[config.mk]
export PLATFORM = ihp-sg13g2
export DESIGN_NAME = vsync_format_monitor
export DESIGN_NICKNAME = d
export VERILOG_FILES = /design/src/rtl/vsync_format_monitor.sv
export SDC_FILE = /design/constraint.sdc
export NUM_CORES = 1
export LEC_CHECK = 0
export ABC_AREA = 1
export BUFFER_PORTS_ARGS = -buffer_cell sg13g2_buf_2
export CORE_MARGIN = 24
export CORE_UTILIZATION = 35
export DETAILED_ROUTE_END_ITERATION = 10
export GPL_ROUTABILITY_DRIVEN = 0
export PLACE_DENSITY = 0.56
export SLEW_MARGIN = 15
export SYNTH_ARGS = -nofsm -noshare
export SYNTH_HDL_FRONTEND = slang
export SYNTH_SLANG_ARGS = --single-unit
[constraint.sdc]
create_clock -name clk_in -period 1.3 [get_ports clk_in]
set_input_delay 0.13 -clock clk_in [delete_from_list [all_inputs] [get_ports clk_in]]
set_output_delay 0.13 -clock clk_in [all_outputs]
set_load 0.01 [all_outputs]
[src/rtl/vsync_format_monitor.sv]
`timescale 1ns/1ps
`default_nettype none
// +--------------------------------------------------------------------------+
// | vsync_format_monitor                                                     |
// | Continuous PAL/NTSC classifier from the VSYNC falling-edge period.       |
// | Rev 1.0                                                                  |
// +--------------------------------------------------------------------------+
module vsync_format_monitor #(
   parameter int CNT_W          = 21,
   parameter int THRESHOLD_CYC  = 900000,
   parameter int MIN_PERIOD_CYC = 750000,
   parameter int MAX_PERIOD_CYC = 1100000,
   parameter int CONFIRM_N      = 3
) (
   input  logic             clk_in,
   input  logic             reset_in,
   input  logic             vsync_in,
   output logic             format_valid,
   output logic             format_type,
   output logic             format_changed,
   output logic [CNT_W-1:0] period_out,
   output logic             signal_lost
);

   localparam logic             FORMAT_NTSC = 1'b0;
   localparam logic [CNT_W-1:0] C_THR       = CNT_W'(THRESHOLD_CYC);
   localparam logic [CNT_W-1:0] C_MIN       = CNT_W'(MIN_PERIOD_CYC);
   localparam logic [CNT_W-1:0] C_MAX       = CNT_W'(MAX_PERIOD_CYC);
   localparam logic [3:0]       C_CONFIRM   = 4'(CONFIRM_N);

   typedef enum logic [1:0] {
      ST_IDLE    = 2'd0,
      ST_MEASURE = 2'd1,
      ST_LOCKED  = 2'd2
   } state_t;

   state_t           state_q, state_d;
   logic [2:0]       sync_q, sync_d;
   logic [CNT_W-1:0] cnt_q, cnt_d;
   logic [3:0]       match_q, match_d;
   logic             cand_q, cand_d;
   logic             valid_q, valid_d;
   logic             type_q, type_d;
   logic             changed_q, changed_d;
   logic [CNT_W-1:0] period_q, period_d;
   logic             lost_q, lost_d;

   logic w_fall;
   logic w_timeout;
   logic w_invalid;
   logic w_class;

   always_comb begin
      state_d   = state_q;
      sync_d    = {sync_q[1:0], vsync_in};
      cnt_d     = cnt_q;
      match_d   = match_q;
      cand_d    = cand_q;
      valid_d   = valid_q;
      type_d    = type_q;
      changed_d = 1'b0;
      period_d  = period_q;
      lost_d    = lost_q;

      // sync_q[2] is the oldest sample: high-then-low marks a falling edge
      w_fall    = sync_q[2] & ~sync_q[1];
      w_timeout = (state_q != ST_IDLE) && (cnt_q == C_MAX);
      w_invalid = (cnt_q < C_MIN);
      w_class   = (cnt_q > C_THR);

      case (state_q)
         ST_IDLE: begin
            cnt_d = '0;
            if (w_fall) begin
               cnt_d   = {{(CNT_W-1){1'b0}}, 1'b1};
               state_d = ST_MEASURE;
               lost_d  = 1'b0;
            end
         end
         default: begin
            if (w_timeout) begin
               valid_d = 1'b0;
               lost_d  = 1'b1;
               match_d = '0;
               // A coincident edge still starts the next measurement
               if (w_fall) begin
                  cnt_d   = {{(CNT_W-1){1'b0}}, 1'b1};
                  state_d = ST_MEASURE;
               end else begin
                  cnt_d   = '0;
                  state_d = ST_IDLE;
               end
            end else if (w_fall) begin
               cnt_d  = {{(CNT_W-1){1'b0}}, 1'b1};
               lost_d = 1'b0;
               if (w_invalid) begin
                  match_d = '0;
               end else begin
                  period_d = cnt_q;
                  if ((w_class == cand_q) && (match_q != 4'd0)) begin
                     match_d = (match_q >= C_CONFIRM) ? C_CONFIRM : match_q + 4'd1;
                  end else begin
                     cand_d  = w_class;
                     match_d = 4'd1;
                  end
                  if (match_d == C_CONFIRM) begin
                     if (state_q == ST_MEASURE) begin
                        valid_d = 1'b1;
                        type_d  = cand_d;
                        state_d = ST_LOCKED;
                     end else if (cand_d != type_q) begin
                        type_d    = cand_d;
                        changed_d = 1'b1;
                     end
                  end
               end
            end else begin
               cnt_d = cnt_q + {{(CNT_W-1){1'b0}}, 1'b1};
            end
         end
      endcase
   end

   always_ff @(posedge clk_in or posedge reset_in) begin
      if (reset_in) begin
         state_q   <= ST_IDLE;
         sync_q    <= 3'b111;
         cnt_q     <= '0;
         match_q   <= '0;
         cand_q    <= FORMAT_NTSC;
         valid_q   <= 1'b0;
         type_q    <= FORMAT_NTSC;
         changed_q <= 1'b0;
         period_q  <= '0;
         lost_q    <= 1'b0;
      end else begin
         state_q   <= state_d;
         sync_q    <= sync_d;
         cnt_q     <= cnt_d;
         match_q   <= match_d;
         cand_q    <= cand_d;
         valid_q   <= valid_d;
         type_q    <= type_d;
         changed_q <= changed_d;
         period_q  <= period_d;
         lost_q    <= lost_d;
      end
   end

   assign format_valid   = valid_q;
   assign format_type    = type_q;
   assign format_changed = changed_q;
   assign period_out     = period_q;
   assign signal_lost    = lost_q;

endmodule
`default_nettype wire

==> metrics.yaml, run 1 <==
status:
  status: "finished, violations left"
  violations: "negative setup slack"
grt:
  grt_pass1_vias: 2437
  grt_pass1_wl_um: 14300
  grt-ovfl-total: 0
  grt_max_degree: 9
  antenna_found_initial: 0
  grt_usage_pct: 4.76
sta:
  period_minus_slack_ps: 1360
  drv_fanout: 0
  final.period_utilization_pct: 104
  rsz0062_at_grt: "yes"
  fmax_mhz: 738
  tightestPinTransition_ps: 278
  hold_ws_ps: 206
  maxSlewHeadroom_pct: 88.9
  hold_violations: 0
  timing.final.ws_setup_ps: -55.4
  drv_slew: 0
  clock_skew_ps: 3.34
  setup_viol: 3
route:
  wl_metal4_um: 181
  drc: 0
  metal2_length_um: 4590
  wl_per_cell_um: 20.6
  ant_nets: 0
  wl_metal3_um: 4000
  routed_via_density: 5.44
  wl_um: 8780
  drt_iter0_drc: 116
  vias: 2321
  drtPass1Iterations: 4
place:
  portBuffers: 27
  dp_slack_ps: -78.9
  dp_cells: 398
  placed_area_um2: 5580
  post-dp-hpwl_um: 6880
die:
  initial_core_util_pct: 36.6
  fp.coreArea_um2: 12500
  rows: 29
  die_x_um: 162
  top_level_ports: 28
  die_area_um2: 26400
  die_h_um: 162
  tap_cells: 0
layout:
  utilization_pct: 47.9
  nets: 430
  diodes: 0
  final_cell_mix: "91 x buf_1, 45 x dfrbpq_1, 43 x nand2_1"
  drive_gt1_share_pct: 23.7
  final_common_cell: "buf_1"
  synthToLayoutAreaGrowth_pct: 30.9
  final_area_um2: 6000
  final_cells: 427
synth:
  syn_area_per_cell_um2: 15.9
  synth.net_count: 291
  synth_top_area_cell: "dfrbpq_1"
  synth_seq_cells: 54
  seq_area_frac_synth_pct: 57.7
  yosysUniqueCellTypes: 26
  synth_top_area_share_pct: 57.7
  postSynthCellCount: 288
  yosysWarnings: 1
  synthFlopType: "dfrbpq_1"
  netlist_area_um2: 4580
  yosys-top-cells-area: "dfrbpq_1 58%, nand2_1 7.6%, nor2_1 5.1%"
critical_path:
  worstSetupEndpointType: "register"
  startpoint_type: "register"
  critPathKind: "reg2reg"
  worst-path-max-fanout: 4
  arrival_ps: 1470
  cp_common_cell: "nor2_2"
  max_stage_delay_ps: 200
  path_cells: "nand3_1, nor2_2, nand2_2, nor2_2, nand2_2, nor3_2, nand2b_2, nor2_2, nand2_2, nor2_2, nand3_1, nand2_1, a21oi_1"
  crit_slowest_cell: "dfrbpq_2"
  path_delay_family: "simple AND/OR/NAND/NOR gates"
  crit_required_ps: 1420
  crit_buf_inv: 0
clock_tree:
  ctsHtreeMaxLevel: 3
  cts.sinks: 54
  cts_buffers: 9
  clk_path_buf_depth: 2
  cts.clk_slew.worst_paths_ps: 50
  clockRootBuffer: "buf_4"
  cts_tree: "done"
  clkLatencyLatePin_ps: 240
power_and_ir_drop:
  ir_worst_vdd_uv: 7020
  p_per_area_nw_per_um2: 537
  power_leakage_nw: 429
min_path:
  hold_class: "reg2reg"
run:
  maxCapViolations: 0
==> worst paths after layout <==
path	start	endpoint	slack, ps	depth (start not counted)
hold / removal	sync_q[0]$_DFF_PP1_	sync_q[1]$_DFF_PP1_	210	0
hold reg to reg	sync_q[0]$_DFF_PP1_	sync_q[1]$_DFF_PP1_	210	0
max in group asynchronous	reset_in	period_out[5]$_DFFE_PP0P_	650	4
min in group asynchronous	reset_in	cnt_q[13]$_DFF_PP0_	250	2
setup / recovery	cnt_q[2]$_DFF_PP0_	cnt_q[20]$_DFF_PP0_	-60	13
setup reg to reg	cnt_q[2]$_DFF_PP0_	cnt_q[20]$_DFF_PP0_	-60	13
==> cell type report <==
cell class / instances / area, um^2
clock buffers: 9 / 131
clock inverters: 2 / 10.9
fillers: 774 / 6520
inverters: 40 / 230
multi-input cells: 189 / 1800
flip-flops and latches: 54 / 2660
repair buffers: 133 / 1170
==> metal layers <==
layer	up-vias	global-route usage, %	share of wire [%]
Metal1	1265	-	-
Metal2	1012	11.3	52
Metal3	44	8.06	46
Metal4	0	0	2.1
Metal5	-	0	0
==> cells in the mapped netlist, types with 2 or more instances <==
cell type	instances
nor4_1	5
mux2_1	3
nand2b_1	2
nand2_2	5
nor2_2	5
nand3_1	11
nand2_1	48
a21oi_1	14
dfrbpq_1	54
nor2b_1	4
nand4_1	5
nor2_1	32
nor3_1	22
inv_1	39
buf_1	3
buf_2	2
xnor2_1	2
o21ai_1	24
==> cells by family after synthesis <==
group,after synthesis,share of synthesized area [%]
AND/OR/NAND/NOR,143,26.3
flip-flops,54,57.7
buffers and inverters,45,5.66
AO/OA/AOI/OAI,40,8.11
multiplexers,4,1.62
XOR/XNOR,2,0.633
==> worst register-to-register path, stage by stage (launching register included) <==
cell      delay (ps)
dfrbpq_2         200
nand3_1          110
nor2_2            80
nand2_2           60
nor2_2            70
nand2_2           80
nor3_2           100
nand2b_2          80
nor2_2            70
nand2_2           60
nor2_2           100
nand3_1          110
nand2_1           50
a21oi_1           60
==> timing repair <==
item / 4_1_cts / 5_1_grt
endpoints found under the hold margin: 1 / 0
setup endpoints to repair: 24 / 42
gates resized for setup: 9 / 25
hold buffers: 1 / 0
pin swaps: 6 / 9
setup buffers: 16 / 6
==> state kept, by name, summed over array words and instances (netlist names) <==
signal	flops
cand_q	1
cnt_q	21
format_changed	1
format_type	1
format_valid	1
match_q	2
period_out	21
signal_lost	1
state_q	2
sync_q	3
==> metrics by stage <==
step / total power, W / TNS [ps]
2_1_floorplan: 0.00247 / -32.3
3_3_place_gp: 0.00260 / -106
3_5_place_dp: 0.00259 / -232
4_1_cts: 0.00323 / -143
5_1_grt: 0.00335 / -3570
6_report: 0.00322 / -147
==> report_power, final <==
part	internal (W)	switching (W)	total, W
clock network	0.000260	0.000342	0.000602
logic	0.000128	0.000184	0.000312
registers	0.00229	0.0000148	0.00231
(Power assumes the default switching activity.)
==> inputs of run 2 (changes only) <==
--- a/config.mk
+++ b/config.mk
@@ -8,10 +8,10 @@
 export ABC_AREA = 1
 export BUFFER_PORTS_ARGS = -buffer_cell sg13g2_buf_2
 export CORE_MARGIN = 24
-export CORE_UTILIZATION = 35
+export CORE_UTILIZATION = 45
 export DETAILED_ROUTE_END_ITERATION = 10
 export GPL_ROUTABILITY_DRIVEN = 0
-export PLACE_DENSITY = 0.56
+export PLACE_DENSITY = 0.69
 export SLEW_MARGIN = 15
 export SYNTH_ARGS = -nofsm -noshare
 export SYNTH_HDL_FRONTEND = slang
==> run 2 against run 1 <==
  * The run still ends with negative setup slack unresolved
  * Total power up 1.2%
  * Global-route usage up 0.85 points
  * Utilization is 15 points higher
  * Fmax decreased by 1.0%
  * Critical path type unchanged
  * Largest cell class unchanged
==> metrics.yaml, run 2 (same netlist as run 1, synthesis figures left out) <==
sta:
  rsz0062_at_grt: "yes"
  hold_violations: 0
  tightestPinTransition_ps: 270
  setup_viol: 19
  drv_fanout: 0
  timing.final.ws_setup_ps: -69.0
  maxSlewHeadroom_pct: 89.2
  drv_slew: 0
  final.period_utilization_pct: 105
  fmax_mhz: 730
  hold_ws_ps: 197
  clock_skew_ps: 6.01
  period_minus_slack_ps: 1370
clock_tree:
  cts_tree: "done"
  clkLatencyLatePin_ps: 240
  cts_buffers: 9
  clk_path_buf_depth: 2
  ctsHtreeMaxLevel: 3
  clockRootBuffer: "buf_4"
  cts.clk_slew.worst_paths_ps: 50
  cts.sinks: 54
min_path:
  hold_class: "reg2reg"
route:
  drt_iter0_drc: 136
  wl_um: 9200
  metal2_length_um: 4900
  drtPass1Iterations: 4
  wl_metal4_um: 383
  ant_nets: 0
  drc: 0
  highest_layer: "Metal4"
  vias: 2416
  wl_per_cell_um: 21.4
  routed_via_density: 5.61
  wl_metal3_um: 3920
grt:
  grt_pass1_vias: 2369
  antenna_found_initial: 0
  grt_pass1_wl_um: 14000
  grt_usage_pct: 5.61
  grt-ovfl-total: 0
  grt_max_degree: 9
place:
  placed_area_um2: 5480
  post-dp-hpwl_um: 6620
  portBuffers: 27
critical_path:
  path_delay_family: "simple AND/OR/NAND/NOR gates"
  crit_required_ps: 1420
  crit_buf_inv: 3
  critPathKind: "reg2reg"
  reg2reg_slack_ps: -70
  worstSetupEndpointType: "register"
  cp_common_cell: "nand2_1"
  startpoint_type: "register"
  max_stage_delay_ps: 200
  path_cells: "buf_2, nor2_2, nand2_2, nor3_2, nand4_1, buf_1, a21oi_2, inv_2, a21oi_2, nand2_2, nand2_1, nand2_1, nand2_1"
  arrival_ps: 1490
  crit_slowest_cell: "dfrbpq_2"
  worst-path-max-fanout: 4
die:
  initial_core_util_pct: 46.3
  fp.coreArea_um2: 9910
  tap_cells: 0
  die_h_um: 149
  die_area_um2: 22200
  top_level_ports: 28
  rows: 26
  die_x_um: 149
layout:
  diodes: 0
  drive_gt1_share_pct: 31.3
  fillers: 512
  final_cell_mix: "90 x buf_1, 44 x dfrbpq_1, 35 x buf_2"
  synthToLayoutAreaGrowth_pct: 36.2
  final_area_um2: 6240
  nets: 429
  utilization_pct: 63.0
  final_common_cell: "buf_1"
power_and_ir_drop:
  clockPowerShare_pct: 20.2
  total_power_w: 0.00326
  p_sw_share_pct: 17.2
  p_comb_share_pct: 9.0
  p_sw_w: 0.000561
  power.internal_w: 0.00270
  p_per_area_nw_per_um2: 522
  ir_worst_vdd_uv: 6610
  p_seq_share_pct: 70.8
  power_leakage_nw: 266
run:
  maxCapViolations: 0
status:
  status: "finished, violations left"
  violations: "negative setup slack"
run 2: changes by cell type in the layout (fill, tap and decap cells not counted), sizes merged:
| cell | previous run | this run |
|---|---|---|
| buf | 141 | 145 |
run 2: power groups by stage:
stage	clock [W]	combinational (W)	sequential, W
after global placement	0	0.000239	0.00233
after floorplan	0	0.000130	0.00234
after global routing	0.000747	0.000324	0.00231
final	0.000660	0.000293	0.00231
after CTS	0.000679	0.000265	0.00230
after detailed placement	0	0.000242	0.00234
run 2: worst reg2reg max path, stage by stage, from the launching register on:
cell and delay (ps):
dfrbpq_2 200, buf_2 70, nor2_2 70, nand2_2 70, nor3_2 100, nand4_1 180, buf_1 120, a21oi_2 80
inv_2 50, a21oi_2 80, nand2_2 100, nand2_1 50, nand2_1 60, nand2_1 40
run 2: area by class of cell:
type | instances | area [um^2] | area share [%]
Sequential cell | 54 | 2660 | 42.7
Multi-Input combinational cell | 189 | 1890 | 30.3
Timing Repair Buffer | 132 | 1280 | 20.4
Inverter | 40 | 236 | 3.78
Clock buffer | 14 | 167 | 2.67
Clock inverter | 2 | 10.9 | 0.174
run 2: what timing repair did:
item	CTS	global route
setup buffers	16	11
setup endpoints to repair	30	41
endpoints found under the hold margin	1	0
gates cloned	0	0
gates resized for setup	23	62
pin swaps	12	11
hold buffers	1	0
run 2: metrics by stage:
step           setup TNS [ps]  worst slack [ps]  instances
6_report                 -360             -69.0        431
5_1_grt                 -3820              -208        431
4_1_cts                  -176             -44.2        425
3_5_place_dp            -1120              -108        392
3_3_place_gp             -185             -67.5        392
2_1_floorplan           -32.3             -16.9        288
run 2: final timing paths:
kind,cells after the start,to,start
worst min register to register,0,sync_q[1]$_DFF_PP1_,sync_q[0]$_DFF_PP1_
worst max-delay path,13,state_q[0]$_DFFE_PP0P_,cnt_q[0]$_DFF_PP0_
worst min-delay path,0,sync_q[1]$_DFF_PP1_,sync_q[0]$_DFF_PP1_
worst max register to register,13,state_q[0]$_DFFE_PP0P_,cnt_q[0]$_DFF_PP0_
max in group asynchronous,4,period_out[6]$_DFFE_PP0P_,reset_in
min in group asynchronous,2,signal_lost$_DFF_PP0_,reset_in
run 2: routing by layer:
layer	vias to the layer above	global-route usage [%]
Metal2	1092	14.1
Metal5	-	0
Metal1	1268	-
Metal3	56	8.79
Metal4	0	0.126
==> inputs of run 3 (changes only) <==
--- a/config.mk
+++ b/config.mk
@@ -5,7 +5,7 @@
 export SDC_FILE = /design/constraint.sdc
 export NUM_CORES = 1
 export LEC_CHECK = 0
-export ABC_AREA = 1
+export ABC_AREA = 0
 export BUFFER_PORTS_ARGS = -buffer_cell sg13g2_buf_2
 export CORE_MARGIN = 24
 export CORE_UTILIZATION = 45
==> run 3 against run 2 <==
  * Synthesized cell count decreased by 22%
  * Largest cell class unchanged
  * Total power decreased by 3.6%
  * Die area decreased by 0.38%
  * Fmax rose by 7.8%
  * The flow now finishes without violations
  * Sequential power hardly changed
  * Routed wire length decreased by 13%
  * Sequential cell count unchanged
==> metrics.yaml, run 3 <==
status:
  status: "complete, no violations"
synth:
  synth.net_count: 228
  synth_top_area_share_pct: 58.0
  seq_area_frac_synth_pct: 58.0
  postSynthCellCount: 225
  synth-xor-area-share_pct: 7.00
  synth_comb_area_leader: "simple AND/OR/NAND/NOR gates"
  synth_seq_cells: 54
  netlist_area_um2: 4560
  synthFlopType: "dfrbpq_1"
  synth_compound_area_share_pct: 5.01
  synth_top_area_cell: "dfrbpq_1"
  yosysUniqueCellTypes: 32
  syn_area_per_cell_um2: 20.3
  synth_commonest_cells: "54 x dfrbpq_1, 27 x nor2_1, 18 x mux2_1, 14 x nand2_1, 12 x xnor2_1"
  muxShareOfSynthArea_pct: 8.91
  yosys-top-cells-area: "dfrbpq_1 58%, mux2_1 7.2%, nor2_1 4.3%"
  yosysWarnings: 1
  synth-simple-area-share_pct: 18.1
  synthMostInstantiatedCell: "dfrbpq_1"
layout:
  synthToLayoutAreaGrowth_pct: 23.1
  final_cell_mix: "48 x buf_1, 42 x buf_2, 40 x dfrbpq_1"
  nets: 326
  diodes: 0
  drive_gt1_share_pct: 28.7
  utilization_pct: 59.2
  final_common_cell: "buf_1"
  final_area_um2: 5610
critical_path:
  reg2reg_slack_ps: 30
  arrival_ps: 1390
  rr_endpoint: "state_q[1]$_DFFE_PP0P_"
  worst-path-max-fanout: 6
  worstSetupEndpointType: "register"
  cp_common_cell: "o21ai_1"
  max_stage_delay_ps: 190
  r2r-start: "cnt_q[14]$_DFF_PP0_"
  crit_buf_inv: 1
  path_cells: "buf_2, nor4_2, nand4_1, o21ai_1, nand2b_2, xnor2_1, o21ai_1"
  crit_required_ps: 1420
  startpoint_type: "register"
  critPathKind: "reg2reg"
  path_delay_family: "simple AND/OR/NAND/NOR gates"
  crit_slowest_cell: "dfrbpq_1"
  r2r_cells: 7
min_path:
  hold_class: "reg2reg"
  min_from: "sync_q[0]$_DFF_PP1_"
  min_path_cells: 0
  timing.hold.worst_endpoint: "sync_q[1]$_DFF_PP1_"
clock_tree:
  clkLatencyLatePin_ps: 240
  clk_path_buf_depth: 2
  cts.sinks: 54
  ctsHtreeMaxLevel: 3
  cts_tree: "done"
  cts_buffers: 9
  cts.clk_slew.worst_paths_ps: 50
  clockRootBuffer: "buf_4"
route:
  routed_via_density: 5.92
  drt_iter0_drc: 61
  ant_nets: 0
  drtPass1Iterations: 5
  wl_per_cell_um: 24.5
  drc: 0
  wl_um: 8050
  vias: 1943
sta:
  drv_slew: 0
  maxSlewHeadroom_pct: 91.6
  setup_viol: 0
  final.period_utilization_pct: 97.7
  fmax_mhz: 788
  tightestPinTransition_ps: 212
  clock_skew_ps: 7.81
  period_minus_slack_ps: 1270
  hold_violations: 0
  rsz0062_at_grt: "yes"
  drv_fanout: 0
die:
  die_x_um: 149
  initial_core_util_pct: 48.1
  die_area_um2: 22100
  fp.coreArea_um2: 9480
  tap_cells: 0
  top_level_ports: 28
  rows: 25
  die_h_um: 149
grt:
  grt_pass1_wl_um: 12900
  grt-ovfl-total: 0
  grt_pass1_vias: 2048
  grt_max_degree: 9
  antenna_found_initial: 0
  grt_usage_pct: 5.17
power_and_ir_drop:
  power.internal_w: 0.00267
  p_sw_w: 0.000469
  p_seq_share_pct: 74.2
  power_leakage_nw: 276
  ir_worst_vdd_uv: 6630
  clockPowerShare_pct: 21.0
  p_sw_share_pct: 14.9
  p_per_area_nw_per_um2: 560
  p_comb_share_pct: 4.8
  total_power_w: 0.00314
place:
  post-dp-hpwl_um: 6040
  placed_area_um2: 5130
  portBuffers: 27
run:
  maxCapViolations: 0
-- run 3: cell types whose count changed after synthesis, moves of 8 or more --
cell     previous run  this run
inv_1              39         7
a21oi_1            14         6
mux2_1              3        18
xnor2_1             2        12
nand2_1            48        14
o21ai_1            24        11
xor2_1              0        10
nor3_1             22         4
-- run 3: power groups by stage --
stage | clock [W] | sequential [W] | combinational [W]
global route | 0.000742 | 0.00233 | 0.000168
global placement | 0 | 0.00235 | 0.000142
floorplan | 0 | 0.00236 | 0.0000720
CTS | 0.000680 | 0.00232 | 0.000150
finish | 0.000661 | 0.00233 | 0.000151
detailed placement | 0 | 0.00235 | 0.000143
-- run 3: layout make-up --
cell class	instances	area, um^2
Timing Repair Buffer	92	842
Inverter	8	45.4
Clock inverter	2	10.9
Multi-Input combinational cell	158	1880
Fill cell	486	3870
Sequential cell	54	2670
Clock buffer	14	167
-- run 3: cells by family (layout without fill, tap and decap cells) --
kind of cell           after synthesis  after routing
XOR/XNOR                            22             22
flip-flops                          54             54
AND/OR/NAND/NOR                     91             91
multiplexers                        22             22
AO/OA/AOI/OAI                       23             23
buffers and inverters               13            116
-- run 3: repair_timing --
item / in CTS / in global routing
endpoints found under the setup margin: 22 / 45
hold endpoints to repair: 1 / 0
pin swaps: 6 / 19
resized for setup: 5 / 36
setup buffers: 6 / 8
hold buffers: 1 / 0
-- run 3: metrics by stage --
step	std cells	hold slack (ps)	TNS, ps	setup slack (ps)
final	328	201	0	30.4
after global routing	328	203	-1520	-71.0
after CTS	320	202	-27.5	-7.78
after detailed placement	297	189	-102	-35.7
after global placement	297	185	0	0.914
after floorplan	225	181	-2690	-133
-- run 3: worst max-delay path by stage --
stage / from / end / slack, ps / cells after the start
global route: cnt_q[3]$_DFF_PP0_ / state_q[1]$_DFFE_PP0P_ / -70 / 7
CTS: cnt_q[17]$_DFF_PP0_ / period_out[12]$_DFFE_PP0P_ / -8 / 9
finish: cnt_q[14]$_DFF_PP0_ / state_q[1]$_DFFE_PP0P_ / 30 / 7
detailed placement: cnt_q[0]$_DFF_PP0_ / state_q[1]$_DFFE_PP0P_ / -40 / 6
global placement: cnt_q[10]$_DFF_PP0_ / state_q[1]$_DFFE_PP0P_ / 0.9 / 7
floorplan: cnt_q[17]$_DFF_PP0_ / cand_q$_DFFE_PP0P_ / -130 / 7
-- run 3: per-layer routing --
metal   up-vias  wire (um)  GRT usage (%)  part of all wire, %
Metal5        -          0              0                    0
Metal4        0        201          0.105                  2.5
Metal3       44       3680           8.64                   46
Metal2      878       4170           12.4                   52
Metal1     1021          -              -                    -
-- run 3: worst reg2reg max path: stages, from the launching register on --
cell      delay [ps]
dfrbpq_1         190
buf_2            130
nor4_2           150
nand4_1          130
o21ai_1          170
nand2b_2         140
xnor2_1          150
o21ai_1          100
